### src/rtl/uinst_sequencer.sv
// rtl/uinst_sequencer.sv - microcode sequencer: fetches ROM words, issues EXEC words over valid/ready
// and consumes JUMP, single-level LOOP and HALT locally.
module uinst_sequencer #(
  parameter int ADDR_WIDTH = 12,
  parameter int DATA_WIDTH = 64
) (
  input  logic                  clk,
  input  logic                  rstn,
  input  logic                  start,
  input  logic [ADDR_WIDTH-1:0] start_addr,
  output logic                  rom_en,
  output logic [ADDR_WIDTH-1:0] rom_addr,
  input  logic [DATA_WIDTH-1:0] rom_dout,
  output logic                  uinst_valid,
  output logic [DATA_WIDTH-1:0] uinst_data,
  input  logic                  uinst_ready,
  output logic                  busy,
  output logic                  done
);

  typedef enum logic [1:0] {IDLE, FETCH, DECODE, ISSUE} state_t;

  localparam logic [1:0] OP_EXEC = 2'b00;
  localparam logic [1:0] OP_JUMP = 2'b01;
  localparam logic [1:0] OP_LOOP = 2'b10;
  localparam logic [ADDR_WIDTH-1:0] PC_ONE = ADDR_WIDTH'(1);

  state_t                  state;
  logic [ADDR_WIDTH-1:0]   pc;
  logic                    loop_active;
  logic [7:0]              loop_cnt;
  logic [1:0]              op;
  logic [ADDR_WIDTH-1:0]   tgt;
  logic [7:0]              cnt;

  assign op       = rom_dout[DATA_WIDTH-1 -: 2];
  assign tgt      = rom_dout[DATA_WIDTH-3 -: ADDR_WIDTH];
  assign cnt      = rom_dout[7:0];
  assign rom_addr = pc;

  // rom_en is raised on every transition into FETCH so the ROM read lines up with DECODE.
  always_ff @(posedge clk or negedge rstn) begin
    if (!rstn) begin
      state       <= IDLE;
      pc          <= '0;
      loop_active <= 1'b0;
      loop_cnt    <= '0;
      rom_en      <= 1'b0;
      uinst_valid <= 1'b0;
      uinst_data  <= '0;
      busy        <= 1'b0;
      done        <= 1'b0;
    end else begin
      rom_en <= 1'b0;
      done   <= 1'b0;
      case (state)
        IDLE: begin
          if (start) begin
            pc          <= start_addr;
            loop_active <= 1'b0;
            rom_en      <= 1'b1;
            busy        <= 1'b1;
            state       <= FETCH;
          end
        end
        FETCH: state <= DECODE;
        DECODE: begin
          state  <= FETCH;
          rom_en <= 1'b1;
          case (op)
            OP_EXEC: begin
              uinst_data  <= rom_dout;
              uinst_valid <= 1'b1;
              rom_en      <= 1'b0;
              state       <= ISSUE;
            end
            OP_JUMP: pc <= tgt;
            OP_LOOP: begin
              // loop_cnt holds the repeats still owed after the current pass.
              if (!loop_active) begin
                if (cnt == 8'd0) begin
                  pc <= pc + PC_ONE;
                end else begin
                  loop_active <= 1'b1;
                  loop_cnt    <= cnt - 8'd1;
                  pc          <= tgt;
                end
              end else if (loop_cnt == 8'd0) begin
                loop_active <= 1'b0;
                pc          <= pc + PC_ONE;
              end else begin
                loop_cnt <= loop_cnt - 8'd1;
                pc       <= tgt;
              end
            end
            default: begin
              done   <= 1'b1;
              busy   <= 1'b0;
              rom_en <= 1'b0;
              state  <= IDLE;
            end
          endcase
        end
        ISSUE: begin
          if (uinst_ready) begin
            uinst_valid <= 1'b0;
            pc          <= pc + PC_ONE;
            rom_en      <= 1'b1;
            state       <= FETCH;
          end
        end
        default: state <= IDLE;
      endcase
    end
  end

endmodule

### config.mk
export PLATFORM = ihp-sg13g2
export DESIGN_NAME = uinst_sequencer
export DESIGN_NICKNAME = d
export VERILOG_FILES = /design/src/rtl/uinst_sequencer.sv
export SDC_FILE = /design/constraint.sdc
export NUM_CORES = 1
export LEC_CHECK = 0
export ABC_AREA = 1
export ABC_CLOCK_PERIOD_IN_PS = 3900
export BUFFER_PORTS_ARGS = -buffer_cell sg13g2_buf_2
export CORE_MARGIN = 20
export CORE_UTILIZATION = 40
export CTS_BUF_LIST = sg13g2_buf_4
export DETAILED_ROUTE_END_ITERATION = 6
export HOLD_SLACK_MARGIN = 0.03
export PLACE_DENSITY = 0.69
export SLEW_MARGIN = 5
export SYNTH_ARGS = -nofsm -noshare
export SYNTH_HDL_FRONTEND = slang
export SYNTH_SLANG_ARGS = --single-unit
### constraint.sdc
create_clock -name clk -period 3.9 [get_ports clk]
set_input_delay 0.195 -clock clk [delete_from_list [all_inputs] [get_ports clk]]
set_output_delay 0.195 -clock clk [all_outputs]
set_load 0.03 [all_outputs]
==> results of run 1 <==
## cell families after synthesis
group                     count (synthesis)
AOI/OAI and AO/OA                        39
xor gates and xnor gates                 12
buffers and inverters                    42
DFF                                      91
muxes                                    55
and+or+nand+nor                         144
## area by class of cell
cell class,instances,area [um^2],share of cell area
flip-flops and latches,91,4460,0.480
multi-input cells,250,2700,0.291
repair buffers,192,1680,0.181
clock buffers,17,247,0.0266
inverters,28,169,0.0182
clock inverters,5,27.2,0.00293
## synth_stat cells (all sizes together)
cell type	instances	area [um^2]
nand3	12	109
nand4	2	21.8
xnor2	7	102
buf	14	160
nor2	44	323
nand2	64	479
xor2	5	72.6
mux2	55	998
inv	28	169
dfrbpq	91	4460
nor2b	14	134
or3	1	12.7
nor3	5	67.1
a21o	3	38.1
nand2b	2	18.1
a21oi	19	172
o21ai	17	154
## worst paths after layout
check                      slack [ns]    startpoint  cells after the start        endpoint
max                              2.08   loop_active                     13    rom_addr[11]
min                              0.09  rom_dout[34]                      2  uinst_data[34]
max reg2reg                      2.08   loop_active                     13    rom_addr[11]
min reg2reg                      0.29   loop_cnt[1]                      2     loop_cnt[1]
max in group asynchronous        2.78          rstn                      5  uinst_data[63]
min in group asynchronous        0.11          rstn                      1  uinst_data[53]
## metrics by stage
step | hold slack [ns] | cell area, um^2 | setup slack [ns] | cells
global route | 0.0469 | 9280 | 1.95 | 583
global placement | 0.267 | 9010 | 2.17 | 561
CTS | 0.0756 | 9280 | 2.08 | 583
floorplan | 0.266 | 7490 | 2.54 | 383
finish | 0.0940 | 9280 | 2.08 | 583
detailed placement | 0.281 | 9010 | 2.10 | 561
## registers in the layout, indices dropped and copies added, names as in the netlist
name and count:
done 1, uinst_valid 1, rom_en 1, loop_active 1, state 2, loop_cnt 8, uinst_data 64, rom_addr 12
busy 1
## where the power goes
part | total (mW) | internal [mW] | switching, mW
clock network | 0.367 | 0.163 | 0.204
logic | 1.37 | 0.553 | 0.816
registers | 2.03 | 1.86 | 0.168
total | 3.77 | 2.58 | 1.19
## metal layers
metal   up-vias  global-route usage  share of wire
Metal4        0                   0         0.0063
Metal3       29               0.110           0.44
Metal5        -                   0              0
Metal2     1456               0.173           0.55
Metal1     1718                   -              -
## worst register-to-register path, delay by kind of cell, from the launching register on
kind,cells,stage delay (ns)
buffers and inverters,3,0.42
flip-flops,1,0.21
AND/OR/NAND/NOR,10,1.07
==> summary.txt, run 1 <==
Critical path
  – Critical path startpoint category: flip-flop
  – Critical-path cell list: buf_1 > inv_8 > nand2_1 > nand2_2 > nor2_2 > nand4_1 > nor3_2 > nand3_1 > nand2_2 > buf_1 > nor2b_2 > nor2_1 > nor2b_1
  – Worst path slowest cell: nand4_1
  – CP peak stage delay: 0.23 ns
  – CP bufs+invs: 3
  – Critical path's top delay family: simple AND/OR/NAND/NOR gates
  – Worst Setup End Kind: flip-flop
  – Critical path type: flip-flop to flip-flop
  – Critical path peak fanout: 8
  – Worst Path Required: between 4 and 5 ns
  – Crit path arrival time: ~2 ns

Synth
  – Post-synthesis mux area share: 0.133
  – Synth Register Bits: between 90 and 100
  – Complex-gate fraction of the synthesized area: 0.0487
  – Yosys cell types: 26
  – YS warnings: 1
  – Mean Syn Cell Area: a little under 20 um^2
  – Post-Syn Area: 7490 um^2
  – Simple-gate area share of the yosys netlist: 0.156
  – Cell count after synthesis: roughly 380
  – Area share of xor/xnor cells in the synthesized design: 0.0233
  – Post-synthesis net count: about 460
  – Part of the Yosys area used for sequential elements: 0.595
  – Largest family of logic cells by synthesized area: simple AND/OR/NAND/NOR gates

Clock tree
  – Postcts setup bufs: 0
  – CTS Root Cell: buf_4
  – Clk slew on worst S/H paths: about 0.050 ns
  – Post-CTS Resized: 0
  – CTS tree: done
  – CTS buffer count: 17
  – Post-CTS Hold Buffers: 0
  – CTS max path bufs: 2
  – Sink Count: approximately 90
  – Worst skew pair latency: between 0.2 and 0.3 ns
  – # H-tree levels: 4

Timing
  – RSZ-0062 raised after global routing: false
  – Final setup vio count: 0
  – Relative slew slack: 0.880
  – Setup TNS Final: 0 ns
  – Setup Skew: between 0.006 and 0.007 ns
  – Final Slew Violations: 0
  – Fmax: approximately 550 MHz
  – Period utilization: 0.467
  – Minimum clock period: approximately 1.8 ns
  – Max-fanout violation count: 1
  – Final Hold Viols: 0
  – Worst slew pin tran: about 0.3 ns

Detailed routing
  – Routed wire length: 16.1 mm
  – DR iter-0 viols: 118
  – DRT Metal2 WL: ~8.8 mm
  – Via total after detailed routing: between 3000 and 4000
  – Antenna Nets Post-Route: 0
  – Metal4 Wirelength: ~100 um
  – Metal3 wire len: 7.13 mm
  – DR WL/cell: 27.5 um
  – Vias/cell: approximately 5.5
  – Remaining DRCs: 0
  – First-pass iteration count of the detailed router: 4

Final layout
  – Most frequent cells in the layout: buf_2, dfrbpq_1, nand2_1
  – Fillcell total: approximately 1000
  – Core Util, Final: 0.515
  – Post-layout nets: between 600 and 700
  – Most common cell after layout, fill and taps aside: buf_2
  – Share of layout cells above drive strength 1: 0.324
  – Diodes inserted: 0
  – Synthesis-to-finish area growth: 24.0%

Power
  – P_leak: between 600 and 700 nW
  – Pwr/cell area: around 410 nW/um^2
  – Design Power: between 3 and 4 mW
  – IR drop worst, VDD: just over 5 mV

Status
  – Status: finished with violations
  – Violated checks: fanout limit

Floorplanning
  – Initial Util: 0.415
  – # rows: 35
  – Core footprint: 18000 um^2
  – Vert. Die Dim: 177 um
  – Ports: 160
  – Die width: 177 um
  – Tapcells: 0
  – Die ar.: 31300 um^2

Min path
  – Hold WC Path Type: input port to flip-flop

GRT
  – Largest net degree at the start of global routing: 17
  – Grt total ovfl: 0
  – GRT Overall Usage: 0.0687
  – First-pass GRT wire length: ~24 mm
  – Initial antenna violation count: 0
  – Vias in the first global route: ~3400

Place
  – Port bufs: 159
  – Hpwl dp: approximately 13 mm
  – RePlAce Congestion: 0.583

Flow run
  – Max_cap viols: 0
No activity file was read; power rests on OpenSTA's default activity.
==> run 2, diff against run 1 <==
--- a/config.mk
+++ b/config.mk
@@ -6,7 +6,7 @@
 export NUM_CORES = 1
 export LEC_CHECK = 0
 export ABC_AREA = 1
-export ABC_CLOCK_PERIOD_IN_PS = 3900
+export ABC_CLOCK_PERIOD_IN_PS = 1810
 export BUFFER_PORTS_ARGS = -buffer_cell sg13g2_buf_2
 export CORE_MARGIN = 20
 export CORE_UTILIZATION = 40
==> constraint.sdc (replaced) <==
create_clock -name clk -period 1.81 [get_ports clk]
set_input_delay 0.0905 -clock clk [delete_from_list [all_inputs] [get_ports clk]]
set_output_delay 0.0905 -clock clk [all_outputs]
set_load 0.03 [all_outputs]
==> summary.txt, run 2 (synthesis results as in run 1) <==
Status
  – Status: finished with violations
  – Violated checks: fanout limit

Final layout
  – Synthesis-to-finish area growth: 39.1%
  – Share of layout cells above drive strength 1: 0.291
  – Diodes inserted: 0
  – Largest register by flop count: uinst_data
  – Most common cell after layout, fill and taps aside: buf_2
  – Post-layout nets: around 730
  – Most frequent cells in the layout: buf_2, dfrbpq_1, dlygate4sd3_1
  – Max FFs per register: between 60 and 70

Timing
  – Final Hold Viols: 0
  – Setup TNS Final: 0 ns
  – Period utilization: 0.895
  – Setup Skew: 0.00616 ns
  – Final setup vio count: 0
  – Worst slew pin tran: roughly 0.26 ns
  – Worst Setup Slack, final: 0.189 ns
  – Final Slew Violations: 0
  – Max-fanout violation count: 1
  – RSZ-0062 raised after global routing: false
  – Relative slew slack: 0.896
  – Fmax: approximately 600 MHz
  – Minimum clock period: 1.62 ns

Floorplanning
  – Die width: about 180 um
  – Core footprint: between 15000 and 20000 um^2
  – Ports: 160
  – Vert. Die Dim: roughly 180 um
  – # rows: 35
  – Initial Util: 0.415
  – Die ar.: around 31000 um^2
  – Tapcells: 0

Detailed routing
  – Metal4 Wirelength: about 180 um
  – Remaining DRCs: 0
  – DR WL/cell: ~28 um
  – Highest routed metal layer: Metal4
  – Vias/cell: about 5.4
  – DR iter-0 viols: 175
  – Antenna Nets Post-Route: 0
  – DRT Metal2 WL: about 11 mm
  – Routed wire length: around 18 mm
  – First-pass iteration count of the detailed router: 4
  – Via total after detailed routing: ~3600
  – Metal3 wire len: around 7.6 mm

Critical path
  – Critical path type: flip-flop to flip-flop
  – Crit path arrival time: around 1.8 ns
  – Critical path peak fanout: 8
  – Worst Path Required: between 1.5 and 2 ns
  – Critical path startpoint category: flip-flop
  – Worst Setup End Kind: flip-flop

Power
  – IR drop worst, VDD: 5.93 mV
  – Design Power: slightly above 8 mW
  – Sw power: roughly 2.6 mW
  – Internal power: between 5 and 6 mW
  – Sw frac: 0.318
  – Clock group share of total power: 0.096
  – P_leak: approximately 560 nW
  – Pwr/cell area: 796 nW/um^2
  – Sequential share of power: 0.532
  – Logic pwr share: 0.372

Clock tree
  – # H-tree levels: 4
  – CTS Root Cell: buf_4
  – CTS tree: done
  – Clk slew on worst S/H paths: approximately 0.05 ns
  – CTS max path bufs: 2
  – Sink Count: around 90
  – Worst skew pair latency: ~0.29 ns
  – CTS buffer count: 17

Place
  – Hpwl dp: between 10 and 15 mm
  – Port bufs: about 160
  – RePlAce Congestion: ~0.58
  – Place WS: 0.146 ns

Min path
  – Hold WC Path Type: input port to flip-flop

GRT
  – Initial antenna violation count: 0
  – First-pass GRT wire length: around 27 mm
  – GRT Overall Usage: 0.0772
  – Grt total ovfl: 0
  – Largest net degree at the start of global routing: 17
  – Vias in the first global route: between 3000 and 4000

Flow run
  – Max_cap viols: 0
[run 2: layer usage]
metal / up-vias / global-route usage
Metal1: 1869 / -
Metal4: 0 / 0
Metal3: 32 / 0.112
Metal5: - / 0
Metal2: 1653 / 0.208
[run 2: power by group through the flow]
stage               Sequential (mW)  Clock, mW  Combinational (mW)
floorplan                      5.12          0                1.21
global placement               4.42          0                2.95
detailed placement             4.45          0                3.00
CTS                            4.41      0.817                3.10
global route                   4.49      0.874                3.32
finish                         4.41      0.795                3.09
[run 2: cell type report]
cell class,instances,area [um^2]
inverters,28,169
clock inverters,5,27.2
fillers,936,7620
multi-input cells,250,2700
flip-flops and latches,91,4460
clock buffers,17,247
repair buffers,265,2810
[run 2: final timing paths]
kind	start	endpoint	slack (ns)	depth (start not counted)
setup / recovery	loop_active	rom_addr[0]	0.19	13
hold / removal	start_addr[2]	rom_addr[2]	0.09	5
setup reg to reg	loop_active	rom_addr[0]	0.19	13
hold reg to reg	uinst_data[62]	uinst_data[62]	0.29	1
max in group asynchronous	rstn	loop_cnt[4]	0.85	4
min in group asynchronous	rstn	uinst_data[57]	0.41	2
[run 2: what timing repair did]
| action | in CTS | in global routing |
|---|---|---|
| setup buffers | 0 | 1 |
| gates resized for setup | 0 | 1 |
| setup endpoints to repair | 0 | 4 |
| hold buffers | 66 | 0 |
| endpoints found under the hold margin | 66 | 0 |
[run 2: worst max-delay path, cell delays in order (launching register included)]
cell,delay [ns]
dfrbpq_2,0.25
buf_1,0.10
nand2_1,0.05
nand2_2,0.07
nor2_2,0.09
nand4_1,0.21
nor3_2,0.15
nand3_1,0.12
nand2_2,0.09
buf_1,0.17
nand2_1,0.09
nand2_1,0.05
nor2_1,0.04
nor2_1,0.04
[run 2: through the flow]
stage	utilization	instances	instance area (um^2)	hold WS, ns
floorplan	-	383	7490	0.188
global placement	0.502	567	9060	0.267
detailed placement	0.502	567	9060	0.275
CTS	0.577	655	10400	0.0718
global route	0.578	656	10400	0.0792
finish	0.578	656	10400	0.0903
==> run 3, diff against run 2 <==
--- a/config.mk
+++ b/config.mk
@@ -9,11 +9,11 @@
 export ABC_CLOCK_PERIOD_IN_PS = 1810
 export BUFFER_PORTS_ARGS = -buffer_cell sg13g2_buf_2
 export CORE_MARGIN = 20
-export CORE_UTILIZATION = 40
+export CORE_UTILIZATION = 52
 export CTS_BUF_LIST = sg13g2_buf_4
 export DETAILED_ROUTE_END_ITERATION = 6
 export HOLD_SLACK_MARGIN = 0.03
-export PLACE_DENSITY = 0.69
+export PLACE_DENSITY = 0.86
 export SLEW_MARGIN = 5
 export SYNTH_ARGS = -nofsm -noshare
 export SYNTH_HDL_FRONTEND = slang
==> summary.txt, run 3 (synthesis results as in run 1) <==
Final layout
  – Most frequent cells in the layout: buf_2, dfrbpq_1, dlygate4sd3_1
  – Synthesis-to-finish area growth: 38.5%
  – Largest register by flop count: uinst_data
  – Max FFs per register: 64
  – Post-layout nets: between 700 and 800
  – Most common cell after layout, fill and taps aside: buf_2
  – Cell area after layout: ~10000 um^2
  – Diodes inserted: 0
  – Share of layout cells above drive strength 1: 0.297

Clock tree
  – CTS max path bufs: 2
  – # H-tree levels: 4
  – Worst skew pair latency: 0.29 ns
  – CTS tree: done
  – CTS buffer count: 17
  – Clk slew on worst S/H paths: 0.05 ns
  – CTS Root Cell: buf_4
  – Sink Count: between 90 and 100

Detailed routing
  – Metal4 Wirelength: 1.03 mm
  – Via total after detailed routing: approximately 3800
  – Metal3 wire len: around 8 mm
  – DRT Metal2 WL: 10.6 mm
  – Antenna Nets Post-Route: 0
  – Routed wire length: 19.5 mm
  – Remaining DRCs: 0
  – DR WL/cell: around 30 um
  – DR iter-0 viols: ~290
  – Vias/cell: ~5.8
  – First-pass iteration count of the detailed router: 4

Critical path
  – Critical path startpoint category: flip-flop
  – Critical-path cell list: buf_2 > inv_8 > nand2_1 > nand2_2 > nor2_2 > nand4_1 > nor3_2 > nand3_1 > nand2_2 > buf_1 > nor2b_2 > nor2_1 > nor2b_1
  – Critical path type: flip-flop to flip-flop
  – Crit path to: rom_addr[11]
  – R2R depth: 13
  – Most frequent CP cell: nand2_2
  – Setup slack, reg-to-reg: 0.14 ns
  – CP peak stage delay: around 0.20 ns
  – Critical path peak fanout: 8
  – Reg2reg start: loop_active
  – Worst Setup End Kind: flip-flop
  – Crit path launch: loop_active
  – Worst Path Required: 1.98 ns
  – Worst path slowest cell: dfrbpq_1
  – Crit path arrival time: 1.83 ns
  – RR Endpoint: rom_addr[11]

Timing
  – Fmax: around 600 MHz
  – Max-fanout violation count: 1
  – Final setup vio count: 0
  – Setup Skew: between 0.009 and 0.01 ns
  – Final Slew Violations: 0
  – Minimum clock period: around 1.7 ns
  – RSZ-0062 raised after global routing: false
  – Relative slew slack: 0.895
  – Period utilization: 0.920
  – Final Hold Viols: 0
  – Worst slew pin tran: 0.263 ns
  – Setup TNS Final: 0 ns

Floorplanning
  – Core footprint: roughly 14000 um^2
  – Die ar.: roughly 26000 um^2
  – # rows: 31
  – Die width: about 160 um
  – Ports: between 150 and 200
  – Initial Util: 0.535
  – Tapcells: 0
  – Vert. Die Dim: 160 um

Place
  – RePlAce Congestion: between 0.5 and 0.6
  – Port bufs: around 160
  – Hpwl dp: 13.6 mm
  – Placement-stage cell area: ~9000 um^2

Power
  – P_leak: approximately 320 nW
  – IR drop worst, VDD: approximately 19 mV
  – Pwr/cell area: between 800 and 900 nW/um^2

GRT
  – Initial antenna violation count: 0
  – Vias in the first global route: 3825
  – GRT Overall Usage: 0.103
  – Grt total ovfl: 0
  – Largest net degree at the start of global routing: 17
  – First-pass GRT wire length: roughly 29 mm

Status
  – Status: finished with violations
  – Violated checks: fanout limit

Min path
  – Hold path depth: 4
  – Hold WC Path Type: input port to flip-flop

Flow run
  – Max_cap viols: 0
run 3: repair_timing:
action / CTS / global route
endpoints found under the setup margin: 0 / 8
setup buffers: 0 / 1
hold endpoints to repair: 67 / 0
hold buffers: 65 / 0
gates resized for setup: 0 / 0
run 3: cell type report:
| cell class | count | area (um^2) |
|---|---|---|
| flip-flops and latches | 91 | 4460 |
| fillers | 569 | 3640 |
| repair buffers | 259 | 2770 |
| multi-input cells | 250 | 2700 |
| clock buffers | 17 | 247 |
| inverters | 28 | 169 |
| clock inverters | 5 | 27.2 |
run 3: per-stage QoR:
step                      total power, mW  utilization  setup WS [ns]  hold WS, ns  cells
after floorplan                      6.33            -          0.455        0.188    383
after global placement               7.32        0.644          0.164        0.265    562
after detailed placement             7.42        0.644          0.103        0.268    562
after CTS                            8.30        0.740         0.0810       0.0367    649
after global routing                 8.72        0.740        0.00184       0.0393    650
final                                8.36        0.740          0.144       0.0617    650
run 3: how the worst min path moves through the flow:
stage	startpoint	to	slack (ns)
final	uinst_ready	state[0]	0.06
after global routing	uinst_ready	state[0]	0.04
after CTS	uinst_ready	state[0]	0.04
after detailed placement	uinst_data[63]	uinst_data[63]	0.27
after global placement	uinst_data[63]	uinst_data[63]	0.26
after floorplan	rstn	busy	0.19
run 3: routing by layer:
| metal | vias up | share of wire | track usage |
|---|---|---|---|
| Metal1 | 1858 | - | - |
| Metal2 | 1788 | 0.54 | 0.279 |
| Metal3 | 147 | 0.40 | 0.146 |
| Metal4 | 0 | 0.053 | 0.00459 |
| Metal5 | - | 0 | 0 |
run 3: report_power, final:
| group | switching, mW | internal [mW] |
|---|---|---|
| Combinational | 1.88 | 1.27 |
| Sequential | 0.402 | 4.02 |
| Clock | 0.443 | 0.351 |
run 3: worst max-delay path, delay by kind of cell (launching register included):
| kind | cells | cell delay [ns] |
|---|---|---|
| and+or+nand+nor | 10 | 0.97 |
| buffers and inverters | 3 | 0.38 |
| DFF | 1 | 0.20 |
